**src/rtl/adder_arbiter.sv**
```systemverilog
// Round-robin arbiter feeding a single-slot registered adder.
// One granted requester per cycle; result held until out_ready and retired with no bubble.
module adder_arbiter #(
    parameter int WIDTH = 32,
    parameter int NREQ  = 4,
    localparam int IDW  = $clog2(NREQ)
) (
    input  logic                    clk,
    input  logic                    rst,
    input  logic [NREQ-1:0]         req,
    input  logic [NREQ*WIDTH-1:0]   req_in1,
    input  logic [NREQ*WIDTH-1:0]   req_in2,
    output logic [NREQ-1:0]         gnt,
    output logic                    out_valid,
    input  logic                    out_ready,
    output logic [WIDTH-1:0]        out_sum,
    output logic                    out_carry,
    output logic [IDW-1:0]          out_id
);

    generate
        if (NREQ < 2 || NREQ > 8) begin : g_bad_nreq
            $error("adder_arbiter: NREQ must be in 2..8");
        end
    endgenerate

    typedef enum logic {EMPTY = 1'b0, FULL = 1'b1} state_e;

    state_e           state_q, state_d;
    logic [WIDTH-1:0] sum_q, sum_d;
    logic             carry_q, carry_d;
    logic [IDW-1:0]   id_q, id_d;
    logic [IDW-1:0]   ptr_q, ptr_d;

    logic             slot_free;
    logic             found;
    logic [IDW-1:0]   gidx;
    int               rr_idx;
    logic [WIDTH-1:0] op_a, op_b;
    logic [WIDTH:0]   sum_full;

    assign slot_free = (state_q == EMPTY) || out_ready;

    // Scan from ptr upward with wrap; the first asserted request wins.
    always_comb begin
        found  = 1'b0;
        gidx   = '0;
        rr_idx = 0;
        gnt    = '0;
        if (!rst && slot_free) begin
            for (int k = 0; k < NREQ; k++) begin
                rr_idx = int'(ptr_q) + k;
                if (rr_idx >= NREQ) rr_idx = rr_idx - NREQ;
                if (!found && req[rr_idx[IDW-1:0]]) begin
                    found = 1'b1;
                    gidx  = rr_idx[IDW-1:0];
                end
            end
        end
        if (found) gnt[gidx] = 1'b1;
    end

    assign op_a     = req_in1[gidx*WIDTH +: WIDTH];
    assign op_b     = req_in2[gidx*WIDTH +: WIDTH];
    assign sum_full = {1'b0, op_a} + {1'b0, op_b};

    always_comb begin
        state_d = state_q;
        sum_d   = sum_q;
        carry_d = carry_q;
        id_d    = id_q;
        ptr_d   = ptr_q;
        case (state_q)
            EMPTY: if (found) state_d = FULL;
            FULL:  if (out_ready) state_d = found ? FULL : EMPTY;
            default: state_d = EMPTY;
        endcase
        // A grant implies the slot is free, so loading here never overwrites an unaccepted result.
        if (found) begin
            sum_d   = sum_full[WIDTH-1:0];
            carry_d = sum_full[WIDTH];
            id_d    = gidx;
            ptr_d   = (int'(gidx) == NREQ - 1) ? '0 : gidx + IDW'(1);
        end
    end

    always_ff @(posedge clk) begin
        if (rst) begin
            state_q <= EMPTY;
            sum_q   <= '0;
            carry_q <= 1'b0;
            id_q    <= '0;
            ptr_q   <= '0;
        end else begin
            state_q <= state_d;
            sum_q   <= sum_d;
            carry_q <= carry_d;
            id_q    <= id_d;
            ptr_q   <= ptr_d;
        end
    end

    assign out_valid = (state_q == FULL);
    assign out_sum   = sum_q;
    assign out_carry = carry_q;
    assign out_id    = id_q;

endmodule

```
**config.mk**
```make
export PLATFORM = ihp-sg13g2
export DESIGN_NAME = adder_arbiter
export DESIGN_NICKNAME = d
export VERILOG_FILES = /design/src/rtl/adder_arbiter.sv
export SDC_FILE = /design/constraint.sdc
export NUM_CORES = 1
export LEC_CHECK = 0
export BUFFER_PORTS_ARGS = -buffer_cell sg13g2_buf_2
export CAP_MARGIN = 20
export CELL_PAD_IN_SITES_DETAIL_PLACEMENT = 1
export CELL_PAD_IN_SITES_GLOBAL_PLACEMENT = 1
export CORE_MARGIN = 20
export CORE_UTILIZATION = 40
export CTS_CLUSTER_SIZE = 6
export DETAILED_ROUTE_END_ITERATION = 8
export PLACE_DENSITY_LB_ADDON = 0.1
export REMOVE_ABC_BUFFERS = 1
export SKIP_LAST_GASP = 1
export SYNTH_ARGS = -nofsm -noshare
export SYNTH_HDL_FRONTEND = slang
export SYNTH_SLANG_ARGS = --single-unit
```
**constraint.sdc**
```tcl
create_clock -name clk -period 7.7 [get_ports clk]
set_input_delay 0.77 -clock clk [delete_from_list [all_inputs] [get_ports clk]]
set_output_delay 0.77 -clock clk [all_outputs]
set_load 0.05 [all_outputs]
```
* Yosys cells after proc, flatten, opt, wreduce, memory -nomap -nowiden
Index checks and enable logic that the tools add are counted.
Word-level totals: register bits after elaboration 38, word-level logic and storage cells 74
Cells by class: $add $sub $neg 9, $lt $le $gt $ge 10, equality and inequality tests 1, shifts and indexed selects 2, muxes and demuxes 36, bitwise gates (word level) 1, reduce and logical (&&, ||, !) cells 10
Operator list (number):
- 128-bit by 8-bit variable part select with 32-bit output | 2
- 32-bit by 32-bit adder with 33-bit output | 1
- 2-bit two-way mux | 14
- 2-bit by 3-bit less-than comparator with 1-bit output (second input constant) | 5
- 1-bit two-way mux | 15
- 3-bit greater-or-equal comparator (second input constant) | 3
- 1-bit binary-select mux with 2-bit select | 4
- 2-bit by 1-bit subtractor with 2-bit output (second input constant) | 4
- 2-bit by 2-bit adder with 3-bit output (second input constant) | 2
- 1-bit logical AND | 5
- 1-bit zero test | 4
- 4-bit two-way mux | 1
- 2-bit by 1-bit adder with 3-bit output (second input constant) | 1
- 2-bit by 3-bit greater-or-equal comparator with 1-bit output (second input constant) | 1
- 2-bit by 1-bit adder with 2-bit output (second input constant) | 1
- 1-bit demux with 2-bit select | 1
- 2-bit by 1-bit equality test with 1-bit output (second input constant) | 1
- 2-bit by 1-bit greater-or-equal comparator with 1-bit output (second input constant) | 1
- 1-bit one-hot mux with 2 select lines | 1
- 1-bit logical OR | 1
- 1-bit NOT | 1

* Longest topological paths before layout
Gate-level depths: netlist of the first run.
word-level depth 25, depth in mapped cells 25, depth with buffers taken out 17

* Least setup slack after synthesis of the first run
OpenSTA, ideal clock, no wires.
path kind input port to output port, start point input rst, end point output gnt[0], data arrival time 2.646 ns, setup slack 4.284 ns, stages on the path 13, buffers on the path 9, cell sequence buf_4 inv_2 and2_1 buf_2 buf_1 buf_1 buf_1 buf_1 buf_1 nand2b_1 buf_1 buf_1 nor2_1
Between the ends: longest elaborated chain between the ends 8
RTL lines:
- start, declared | RTL line 9 | input logic rst,
- 1-bit zero test * | RTL line 50 | if (!rst && slot_free) begin
- 1-bit logical AND * | RTL line 50
- 2-bit two-way mux | RTL line 50
- 2-bit by 3-bit less-than comparator with 1-bit output (implied by the code) / 2-bit by 1-bit greater-or-equal comparator with 1-bit output (equally long branches) | RTL line 60 | if (found) gnt[gidx] = 1'b1;
- 1-bit logical AND (implied by the code) | RTL line 60
- 1-bit two-way mux (implied by the code) | RTL line 60
- 1-bit demux with 2-bit select | RTL line 60
- 4-bit two-way mux * | RTL line 60
- end, declared | RTL line 13 | output logic [NREQ-1:0] gnt,
Mark *: on every way between the ends. The rest lies on a longest branch, timed or not.

* Final worst setup path of the first run
start point input req[0], end point register sum_q[30] (netlist: out_sum[30])
Between the ends: longest elaborated chain between the ends 18
RTL lines:
- start, declared | RTL line 10 | input logic [NREQ-1:0] req,
- 1-bit binary-select mux with 2-bit select | RTL line 54 | if (!found && req[rr_idx[IDW-1:0]]) begin
- 1-bit two-way mux (implied by the code) | RTL line 54
- 1-bit two-way mux | RTL line 54
- 1-bit two-way mux | RTL line 50
- 1-bit zero test | RTL line 54
- 1-bit logical AND | RTL line 54
- 1-bit two-way mux | RTL line 54
- 1-bit two-way mux | RTL line 50
- [... 2 more ...]
- 1-bit two-way mux | RTL line 54
- 1-bit two-way mux | RTL line 50
- 1-bit zero test | RTL line 54
- 1-bit logical AND | RTL line 54
- 2-bit two-way mux | RTL line 54
- 2-bit two-way mux | RTL line 50
- 128-bit by 8-bit variable part select with 32-bit output (on tied branches) | RTL line 63, 64
- 32-bit by 32-bit adder with 33-bit output | RTL line 65 | assign sum_full = {1'b0, op_a} + {1'b0, op_b};
- end signal, assigned | RTL line 96 | sum_q <= sum_d;
- end, declared | RTL line 30 | logic [WIDTH-1:0] sum_q, sum_d;
Several ways; a longest one is shown, not always the timed one. The select of a mux whose other input is x is not followed. A chain may end at the register's enable or synchronous reset.

==> PnR_summary.wiki, run 1 <==
{| class="wikitable"
! Metric !! Value
|-
| Run status || finished, final reports clean
|-
| Detailed-router iteration count before antenna repair || 5
|-
| Relative max-transition margin || 78.9%
|-
| Worst min path class || flop to flop
|-
| Total count of hold-check failures in the final report || 0
|-
| Via/cell ratio || between 6 and 7
|-
| Tot GR Track Use || between 10% and 20%
|-
| # hold bufs at CTS || 0
|-
| Endpoint arrival time on the critical path || ~4.7 ns
|-
| Unrepaired setup endpoints after global routing || no
|-
| Share of the yosys chip area belonging to registers || 16.3%
|-
| Die Wd || 209 um
|-
| Largest net degree at the start of global routing || 9
|-
| Setup tns final || 0 ns
|-
| Post-Synthesis Cell Area || 11400 um2
|-
| Die Footprint || 43700 um2
|-
| Cell type contributing the most total cell area after synthesis || dfrbpq_1
|-
| Cell area power density || 83.5 nW/um2
|-
| Total placed instance area || 14100 um2
|-
| Detailed-route DRC error count || 0
|-
| Worst clock skew on the final layout || 0.00486 ns
|-
| Worst-case clock buffer depth || 2
|-
| Synth top area share || between 10% and 20%
|-
| Post-synthesis area per instance || 11.3 um2
|-
| Final design area excluding fillers || roughly 14000 um2
|-
| WP data required || 7.75 ns
|-
| Category of the most critical setup path || input pin to flop
|-
| Final period demand of the worst path || 4.67 ns
|-
| Worst skew pair latency || 0.19 ns
|-
| Distinct cell type count of the synthesized netlist || 40
|-
| Max Slew Vio Count || 0
|-
| Reported leakage power || a little under 0.8 uW
|-
| Cell-by-cell trace of the critical path || buf_2, mux2_1, a22oi_1, buf_1, buf_1, nand2_1, buf_1, buf_1, nand4_1, nand3_1, or2_1, a221oi_1, and4_1, nand3b_1, a21o_1, a22oi_1, o21ai_1, a21oi_2, o21ai_1, o21ai_1, xnor2_1, o21ai_1
|-
| Initial standard-cell utilization of the core || 40.8%
|-
| Yosys reg bits || 38
|-
| # setup viols final || 0
|-
| Number of antenna violations at the first check in global routing || 0
|-
| Pin slew with the least headroom to its limit || 0.529 ns
|-
| Inserted Diodes || 0
|-
| Average wire per standard cell || 29.9 um
|-
| IO buf count || between 300 and 400
|-
| Endpoint kind of the worst setup timing path || flop
|-
| Yosys warnings || 1
|-
| Number of global-route vias before repair || 8798
|-
| Maxcap violations || 0
|-
| TritonCTS buffer count || 9
|-
| Number of nets with antenna violations after routing || 0
|-
| Std-Cell Core Area || between 20000 and 30000 um2
|-
| Ranking of synthesized cells by area || dfrbpq_1 (16%), o21ai_1 (9.3%), nand3_1 (7.2%)
|-
| Overflow after GRT || 0
|-
| Weighted congestion at the end of routability-driven global placement || 0.621
|-
| Root buffer cell || buf_8
|-
| Kind of start point of the critical path || input pin
|-
| Inserted tap cell count || 0
|-
| CP max-delay cell || o21ai_1
|-
| Crit share post-route || about three fifths
|-
| Number of rows in the core area || 44
|-
| Crit-path max cell delay || 0.29 ns
|-
| Synth Instances || between 1000 and 1500
|-
| Fraction of final layout cells sized beyond drive strength 1 || 23.8%
|-
| CTS tree || done
|-
| Final net count || around 1600
|-
| Most used standard cell by instance count after synthesis || o21ai_1
|-
| I/O Pins || 303
|-
| Worst-path clk slew || roughly 0.030 ns
|-
| Chip Height || 209 um
|-
| Maximum vdd ir drop || about 1.3 mV
|-
| Clock sink count || 38
|-
| Synth cell count leaders || o21ai_1 (117), nand3_1 (91), nand2_1 (81)
|-
| Total number of vias || 8349
|-
| DP Wirelength || 35.2 mm
|-
| Layout-stage area growth over the synthesis result || 25.1%
|-
| Number of resized instances in the post-cts repair step || 0
|-
| Total routed wirelength || 40.8 mm
|-
| Max-fanout violation count || 0
|-
| Htree depth || 3
|-
| Largest driver fanout on the critical path || 8
|-
| Predominant post-synthesis flop cell || dfrbpq_1
|-
| First-pass GRT wire length || 61.3 mm
|-
| DRC marker count from the first detailed-route iteration || 397
|-
| Achievable clock frequency || between 200 and 250 MHz
|-
| Count of buffers added by post-CTS timing repair for setup || 0
|}
-- path summary, 6_finish.rpt --
path                                                from                        to  slack (ns)  cells after the start
worst max-delay path                              req[0]  out_sum[30]$_SDFFE_PP0P_        3.03                     22
worst min-delay path            out_sum[13]$_SDFFE_PP0P_  out_sum[13]$_SDFFE_PP0P_        0.29                      2
worst max register to register     ptr_q[1]$_SDFFE_PP0P_  out_sum[30]$_SDFFE_PP0P_        3.35                     21
worst min register to register  out_sum[13]$_SDFFE_PP0P_  out_sum[13]$_SDFFE_PP0P_        0.29                      2
-- state kept, by name, summed over array words and instances, names as in the netlist --
name       count
ptr_q          2
out_carry      1
out_id         2
out_valid      1
out_sum       32
-- routing by layer --
metal	wire length, um	GRT usage (%)	part of all wire, %
Metal2	20800	29.2	51
Metal3	18900	20.0	46
Metal4	1090	0.191	2.7
Metal5	0	0	0
-- area by class of cell --
class | count | area, um2
fill | 2274 | 13700
multi-input combinational | 793 | 8050
timing repair buffer | 401 | 3460
sequential | 38 | 1860
inverter | 80 | 437
tie | 38 | 276
clock buffer | 9 | 212
clock inverter | 2 | 10.9
-- power by group --
group | internal, uW | switching (uW) | total (uW)
clock network | 86.6 | 63.6 | 151
registers | 349 | 21.7 | 371
logic | 244 | 428 | 673
-- stage by stage --
step	setup WS, ns	hold WS (ns)	util (%)	power [uW]	std cells
after floorplan	2.69	0.328	-	816	949
after global placement	3.10	0.276	50.3	1030	1350
final	3.03	0.287	51.0	1190	1361
after global routing	2.65	0.301	51.0	1280	1361
after detailed placement	2.89	0.281	50.3	1040	1350
after CTS	3.06	0.290	51.0	1200	1361
-- placed cells by master, fill, tap and decap left out, types with 14 or more instances in the layout --
| cell | n |
|---|---|
| and2_1 | 23 |
| nor3_1 | 23 |
| nor4_1 | 26 |
| a221oi_1 | 28 |
| inv_1 | 81 |
| nand2b_1 | 22 |
| dfrbpq_1 | 38 |
| nor2_1 | 49 |
| tiehi | 38 |
| nand2_1 | 81 |
| buf_2 | 302 |
| a21oi_1 | 72 |
| a22oi_1 | 41 |
| o21ai_1 | 117 |
| and3_1 | 27 |
| nand3_1 | 91 |
| buf_1 | 99 |
| xnor2_1 | 35 |
| or2_1 | 14 |
| a21o_1 | 24 |
| nand4_1 | 45 |
| nand3b_1 | 15 |
-- cells by family (layout without fill, tap and decap cells) --
family,after synthesis,after routing,synth area share [%]
muxes,9,9,1.43
DFF,38,38,16.3
buffers and inverters,177,492,13.2
other,1,38,0.0635
and+or+nand+nor,452,452,37.5
AOI/OAI and AO/OA,284,284,25.4
xor gates and xnor gates,48,48,6.10
-- critical path: cells and delay by family --
kind	cells	cell delay (ns)
and+or+nand+nor	6	1.04
buffers and inverters	5	0.91
AOI/OAI and AO/OA	9	1.72
xor gates and xnor gates	1	0.14
muxes	1	0.13
Note: power is estimated with default switching activity, not from simulation.
==> run 2, diff against run 1 <==
Settings changed: ABC_AREA set to 1, CORE_UTILIZATION 40 to 34.
Clock period 7.7 ns to 4.64 ns, I/O delays scaled along.
==> PnR_summary.wiki, run 2 <==
{| class="wikitable"
! Metric !! Value
|-
| Run status || finished, final reports clean
|-
| Total placed instance area || 11300 um2 (-19%)
|-
| Crit Reg-Reg Endpoint || out_carry$_SDFFE_PP0P_
|-
| Die Wd || 199 um (-4.9%)
|-
| Max Slew Vio Count || 0 (unchanged)
|-
| Number of nets with antenna violations after routing || 0 (unchanged)
|-
| CP max-delay cell || nand3_1
|-
| Cell area power density || 309 nW/um2 (+270%)
|-
| Via/cell ratio || 5.27 (-14%)
|-
| Worst slack after detailed placement || 0.409 ns (-2.48 ns)
|-
| Achievable clock frequency || 245 MHz
|-
| # hold bufs at CTS || 0 (unchanged)
|-
| Reported leakage power || 0.760 uW (-1.7%)
|-
| Pin slew with the least headroom to its limit || 0.279 ns (-0.250 ns)
|-
| Crit-path max cell delay || 0.24 ns (-0.05 ns)
|-
| Sequential share of power || 20.0% (-11 points)
|-
| Largest driver fanout on the critical path || 8 (unchanged)
|-
| Share of the yosys chip area belonging to registers || 21.7% (+5.4 points)
|-
| Register-to-register path setup slack || 0.55 ns (-2.80 ns)
|-
| Crit share post-route || 88.0%
|-
| Hold Path Sink || out_sum[0]$_SDFFE_PP0P_
|-
| Worst clock skew on the final layout || 0.00391 ns (-0.000953 ns)
|-
| Final net count || 1357 (-16%)
|-
| Category of the most critical setup path || flop to flop
|-
| I/O Pins || 303 (unchanged)
|-
| Layout-stage area growth over the synthesis result || 35.4%
|-
| Depth of the most critical reg-to-reg path || 46 (+120%)
|-
| IO buf count || 302 (unchanged)
|-
| DRC marker count from the first detailed-route iteration || 184 (-54%)
|-
| Worst-case clock buffer depth || 2 (unchanged)
|-
| Pint || 1820 uW (+170%)
|-
| Inserted Diodes || 0 (unchanged)
|-
| Synth top area share || 21.7% (+5.4 points)
|-
| Post-Synthesis Cell Area || 8570 um2 (-25%)
|-
| Area of all sequential standard cells || 1860 um2 (unchanged)
|-
| Post-synthesis area per instance || 11.8 um2 (+4.2%)
|-
| Die Footprint || 39500 um2 (-9.6%)
|-
| Switching part of the total power || 49.4% (+6.4 points)
|-
| Inserted tap cell count || 0 (unchanged)
|-
| Relative max-transition margin || 88.9% (+10 points)
|-
| Htree depth || 3 (unchanged)
|-
| Endpoint arrival time on the critical path || 4.14 ns (-0.59 ns)
|-
| WP data required || 4.70 ns (-3.05 ns)
|-
| Tot GR Track Use || 9.55% (-2.5 points)
|-
| Number of global-route vias before repair || 6433 (-27%)
|-
| Ranking of synthesized cells by area || dfrbpq_1 (22%), a22oi_1 (12%), nand2_1 (11%)
|-
| Power share of the clock group || 6.6% (-6.0 points)
|-
| CP most frequent cell || nand2_2
|-
| Flip-flop count of the largest register after layout || 32 (unchanged)
|-
| Commonest cells after routing, fill and taps aside || buf_2 (302), nand2_1 (125), a22oi_1 (91)
|-
| Std-Cell Core Area || 24500 um2 (-12%)
|-
| Hold_sp || out_sum[0]$_SDFFE_PP0P_
|-
| Total number of vias || 5769 (-31%)
|-
| DP Wirelength || 25.5 mm (-28%)
|-
| Cell type contributing the most total cell area after synthesis || dfrbpq_1
|-
| Clock sink count || 38 (unchanged)
|-
| Synth cell count leaders || nand2_1 (125), a22oi_1 (91), nand2_2 (77)
|-
| Most common cell after layout, fill and taps aside || buf_2
|-
| Yosys warnings || 1 (unchanged)
|-
| Initial standard-cell utilization of the core || 34.9% (-5.9 points)
|-
| Overflow after GRT || 0 (unchanged)
|-
| Predominant post-synthesis flop cell || dfrbpq_1
|-
| Total count of hold-check failures in the final report || 0 (unchanged)
|-
| Weighted congestion at the end of routability-driven global placement || 0.621 (about the same)
|-
| Synth Instances || 726 (-28%)
|-
| Maximum vdd ir drop || 12.6 mV (+900%)
|-
| Largest net degree at the start of global routing || 9 (unchanged)
|-
| Fin worst setup slack || 0.555 ns (-2.47 ns)
|-
| Final period demand of the worst path || approximately 4 ns
|-
| Root buffer cell || buf_8
|-
| Detailed-route DRC error count || 0 (unchanged)
|-
| Worst min path class || flop to flop
|-
| Multi-input gate area in the final layout || 5830 um2 (-28%)
|-
| Unrepaired setup endpoints after global routing || no
|-
| Worst r2r src || ptr_q[0]$_SDFFE_PP0P_
|-
| Number of rows in the core area || 41 (-6.8%)
|-
| Total routed wirelength || 28.7 mm (-30%)
|-
| Final design area excluding fillers || 11600 um2 (-19%)
|-
| Number of antenna violations at the first check in global routing || 0 (unchanged)
|-
| Setup tns final || 0 ns (unchanged)
|-
| Endpoint kind of the worst setup timing path || flop
|-
| Detailed-router iteration count before antenna repair || 4 (-1)
|-
| # setup viols final || 0 (unchanged)
|-
| Power share of the combinational group || 73.4% (+17 points)
|-
| Maxcap violations || 0 (unchanged)
|-
| CTS tree || done
|-
| Fill count || 1974 (-13%)
|-
| Fraction of final layout cells sized beyond drive strength 1 || 38.8% (+15 points)
|-
| Average wire per standard cell || 26.3 um (-12%)
|-
| Chip Height || 199 um (-4.9%)
|-
| Number of cells on the worst hold path || 2 (unchanged)
|-
| TritonCTS buffer count || 9 (unchanged)
|-
| Worst skew pair latency || 0.18 ns (about the same)
|-
| First-pass GRT wire length || 43.0 mm (-30%)
|-
| Reported net switching power || 1770 uW (+240%)
|-
| Max-fanout violation count || 0 (unchanged)
|-
| Distinct cell type count of the synthesized netlist || 35 (-13%)
|-
| Power, Total || 3590 uW (+200%)
|-
| Yosys reg bits || 38 (unchanged)
|-
| Worst hold-check slack || 0.305 ns (+0.0176 ns)
|-
| Kind of start point of the critical path || flop
|-
| Most used standard cell by instance count after synthesis || nand2_1
|-
| Worst-path clk slew || 0.03 ns (about the same)
|}
[run 2: cell count changes in the layout (fill, tap and decap cells not counted), sizes merged, moves of 21 or more]
| cell | delta |
|---|---|
| a21o | -25 |
| a22oi | +50 |
| and3 | -28 |
| buf | -40 |
| inv | -41 |
| nand2 | +119 |
| nand3 | -61 |
| nand4 | -44 |
| nor3 | -21 |
| nor4 | -29 |
| o21ai | -105 |
| xnor2 | -28 |
[run 2: cell families (layout without fill, tap and decap cells)]
logic type             count (synthesis)  count (layout)  share of synthesized area [%]
AND/OR/NAND/NOR                      386             386                           39.6
AO/OA/AOI/OAI                        193             193                           23.7
buffers and inverters                 80             411                           10.2
flip-flops                            38              38                           21.7
XOR/XNOR                              28              28                           4.74
other                                  1              38                         0.0847
[run 2: worst max-delay path by stage]
stage | start | end | slack (ns) | depth (start not counted)
2_1_floorplan | out_ready | out_sum[31]$_SDFFE_PP0P_ | 0.1 | 43
3_3_place_gp | req[1] | out_carry$_SDFFE_PP0P_ | 0.46 | 44
3_5_place_dp | req[1] | out_carry$_SDFFE_PP0P_ | 0.41 | 44
4_1_cts | ptr_q[0]$_SDFFE_PP0P_ | out_carry$_SDFFE_PP0P_ | 0.44 | 45
5_1_grt | ptr_q[0]$_SDFFE_PP0P_ | out_sum[30]$_SDFFE_PP0P_ | 0.03 | 47
6_report | ptr_q[0]$_SDFFE_PP0P_ | out_carry$_SDFFE_PP0P_ | 0.55 | 46
[run 2: metal layers]
metal   vias up  wire [um]  track usage [%]
Metal2     2541      15100             22.7
Metal1     3198          -                -
Metal5        -          0                0
Metal3       30      13400             16.2
Metal4        0        205                0
[run 2: stage by stage]
step / instances / utilization, %
after CTS: 1089 / 47.1
after global placement: 1078 / 46.2
after global routing: 1094 / 47.3
final: 1094 / 47.3
after detailed placement: 1078 / 46.2
after floorplan: 722 / -
[run 2: cell type report]
| cell class | instances | area share (%) |
|---|---|---|
| clock buffers | 9 | 1.83 |
| clock inverters | 2 | 0.0938 |
| inverters | 39 | 2.08 |
| multi-input cells | 607 | 50.3 |
| flip-flops and latches | 38 | 16.0 |
| tie cells | 38 | 2.38 |
| repair buffers | 361 | 27.3 |
[run 2: power groups by stage]
| stage | clock [uW] | sequential (uW) | combinational [uW] |
|---|---|---|---|
| floorplan | 0 | 951 | 1770 |
| global placement | 0 | 719 | 2630 |
| detailed placement | 0 | 723 | 2660 |
| CTS | 245 | 719 | 2670 |
| global route | 259 | 730 | 2950 |
| finish | 238 | 716 | 2630 |
[run 2: critical path, delay by kind of cell (launching register included)]
family	cells	cell delay (ns)
flip-flops	1	0.21
AO/OA/AOI/OAI	2	0.13
buffers and inverters	5	0.77
AND/OR/NAND/NOR	39	2.86
[run 2: timing repair]
item | CTS | global route
setup endpoints to repair | 0 | 2
endpoints found under the hold margin | 0 | 0
setup buffers | 0 | 5
resized for setup | 0 | 0
==> run 3, diff against run 2 <==
Settings changed: CORE_MARGIN 20 to 24, RECOVER_POWER set to 50.
==> PnR_summary.wiki, run 3 (same netlist as run 2, synthesis figures left out) <==
{| class="wikitable"
! Metric !! Value
|-
| Max-fanout violation count || 0 (unchanged)
|-
| Endpoint arrival time on the critical path || 4.14 ns (about the same)
|-
| Fraction of final layout cells sized beyond drive strength 1 || 35.7% (-3.0 points)
|-
| Multi-input gate area in the final layout || 5830 um2 (about the same)
|-
| Number of global-route vias before repair || 6573 (+2.2%)
|-
| Clock sink count || 38 (unchanged)
|-
| Die Footprint || 42800 um2 (+8.2%)
|-
| Root buffer cell || buf_8
|-
| Flip-flop count of the largest register after layout || 32 (unchanged)
|-
| CP most frequent cell || nand2_2
|-
| Max Slew Vio Count || 0 (unchanged)
|-
| Total number of vias || 5797 (+0.49%)
|-
| Commonest cells after routing, fill and taps aside || buf_2 (267), nand2_1 (125), a22oi_1 (91)
|-
| Post-route non-filler standard cell count || 1089 (-0.46%)
|-
| DP Wirelength || 27.2 mm (+6.8%)
|-
| Worst-case clock buffer depth || 2 (unchanged)
|-
| Largest net degree at the start of global routing || 9 (unchanged)
|-
| Worst clock skew on the final layout || 0.00354 ns (-0.000366 ns)
|-
| Number of rows in the core area || 41 (unchanged)
|-
| Worst min path class || flop to flop
|-
| Final net count || 1352 (-0.37%)
|-
| Pin slew with the least headroom to its limit || 0.314 ns (+0.0356 ns)
|-
| Detailed-route DRC error count || 0 (unchanged)
|-
| Category of the most critical setup path || flop to flop
|-
| Average wire per standard cell || 27.9 um (+6.2%)
|-
| Inserted tap cell count || 0 (unchanged)
|-
| Die Wd || 207 um (+4.0%)
|-
| Relative max-transition margin || 87.5% (-1.4 points)
|-
| Std-Cell Core Area || 24500 um2 (unchanged)
|-
| Reported leakage power || 0.758 uW (-0.35%)
|-
| TritonCTS buffer count || 9 (unchanged)
|-
| Achievable clock frequency || 245 MHz (-0.11%)
|-
| CTS tree || done
|-
| Maxcap violations || 0 (unchanged)
|-
| I/O Pins || 303 (unchanged)
|-
| Overflow after GRT || 0 (unchanged)
|-
| Number of nets with antenna violations after routing || 0 (unchanged)
|-
| Initial standard-cell utilization of the core || 34.9% (unchanged)
|-
| # setup viols final || 0 (unchanged)
|-
| Maximum vdd ir drop || 7.37 mV (-42%)
|-
| Total count of hold-check failures in the final report || 0 (unchanged)
|-
| Final design area excluding fillers || 11500 um2 (-0.83%)
|-
| Most common cell after layout, fill and taps aside || buf_2
|-
| CP max-delay cell || nor2_2
|-
| Number of antenna violations at the first check in global routing || 0 (unchanged)
|-
| Htree depth || 3 (unchanged)
|-
| Number of resized instances in the post-cts repair step || 0 (unchanged)
|-
| Final period demand of the worst path || 4.09 ns (+0.00449 ns)
|-
| Worst skew pair latency || 0.17 ns (about the same)
|-
| Inserted Diodes || 0 (unchanged)
|-
| Largest driver fanout on the critical path || 7 (-1)
|-
| IO buf count || 302 (unchanged)
|-
| Fill count || 2013 (+2.0%)
|-
| # hold bufs at CTS || 0 (unchanged)
|-
| DRC marker count from the first detailed-route iteration || 198 (+7.6%)
|-
| Startpoint of the most critical setup path || ptr_q[0]$_SDFFE_PP0P_
|-
| Kind of start point of the critical path || flop
|-
| Run status || finished, final reports clean
|-
| Worst r2r src || ptr_q[0]$_SDFFE_PP0P_
|-
| Count of buffers added by post-CTS timing repair for setup || 0 (unchanged)
|-
| Weighted congestion at the end of routability-driven global placement || 0.620 (-0.11%)
|-
| Worst-path clk slew || 0.03 ns (about the same)
|-
| Crit-path max cell delay || 0.29 ns (+0.05 ns)
|-
| Via/cell ratio || 5.32 (+0.95%)
|-
| Layout-stage area growth over the synthesis result || 34.2%
|-
| Tot GR Track Use || 9.23% (-0.31 points)
|-
| First-pass GRT wire length || 44.9 mm (+4.4%)
|-
| Detailed-router iteration count before antenna repair || 4 (unchanged)
|-
| Unrepaired setup endpoints after global routing || no
|-
| Setup tns final || 0 ns (unchanged)
|-
| Hold_sp || out_sum[3]$_SDFFE_PP0P_
|-
| Number of placed instances with taps included || 1078 (unchanged)
|-
| Total placed instance area || 11400 um2 (about the same)
|-
| Area of all sequential standard cells || 1860 um2 (unchanged)
|-
| Cell area power density || 310 nW/um2 (+0.40%)
|-
| Chip Height || 207 um (+4.0%)
|-
| Final core utilization || 46.9% (-0.39 points)
|-
| Crit share post-route || 88.1% (+0.097 points)
|-
| WP data required || 4.69 ns (about the same)
|-
| Total routed wirelength || 30.4 mm (+5.7%)
|-
| Endpoint kind of the worst setup timing path || flop
|-
| Worst hold-check slack || 0.302 ns (-0.00268 ns)
|}
-- run 3: changes by cell type in the layout (fill, tap and decap cells not counted) --
cell,delta
buf_1,+29
buf_2,-35
buf_4,+1
nor2_1,+1
nor2_2,-1
-- run 3: final cells by class --
cell class | instances | share of cell area (%)
multi-input cells | 607 | 50.7
repair buffers | 356 | 26.7
flip-flops and latches | 38 | 16.2
tie cells | 38 | 2.40
inverters | 39 | 2.10
clock buffers | 9 | 1.85
clock inverters | 2 | 0.0946
-- run 3: path summary, 6_finish.rpt --
path	slack [ns]	endpoint	cells past startpoint
worst min-delay path	0.30	out_sum[3]$_SDFFE_PP0P_	2
worst max-delay path	0.55	out_sum[31]$_SDFFE_PP0P_	50
worst max register to register	0.55	out_sum[31]$_SDFFE_PP0P_	50
worst min register to register	0.30	out_sum[3]$_SDFFE_PP0P_	2
-- run 3: layer usage --
metal | GRT usage, % | wire [um] | vias up
Metal4 | 0 | 183 | 4
Metal5 | 0 | 47 | -
Metal1 | - | - | 3185
Metal2 | 21.5 | 15700 | 2574
Metal3 | 15.9 | 14400 | 34
-- run 3: critical path: cells and delay by family (launching register included) --
family | cells | cell delay, ns
AOI/OAI and AO/OA | 2 | 0.15
buffers and inverters | 4 | 0.56
DFF | 1 | 0.23
and+or+nand+nor | 44 | 3.00
-- run 3: power breakdown --
part	switching [uW]	total, uW	internal [uW]
Clock	93.6	238	144
Sequential	50.9	714	663
Combinational	1640	2620	978
-- run 3: through the flow --
stage	setup slack (ns)	total power, uW
6_report	0.550	3570
5_1_grt	0.0387	3920
4_1_cts	0.473	3650
3_5_place_dp	0.462	3400
3_3_place_gp	0.476	3360
2_1_floorplan	0.0998	2720
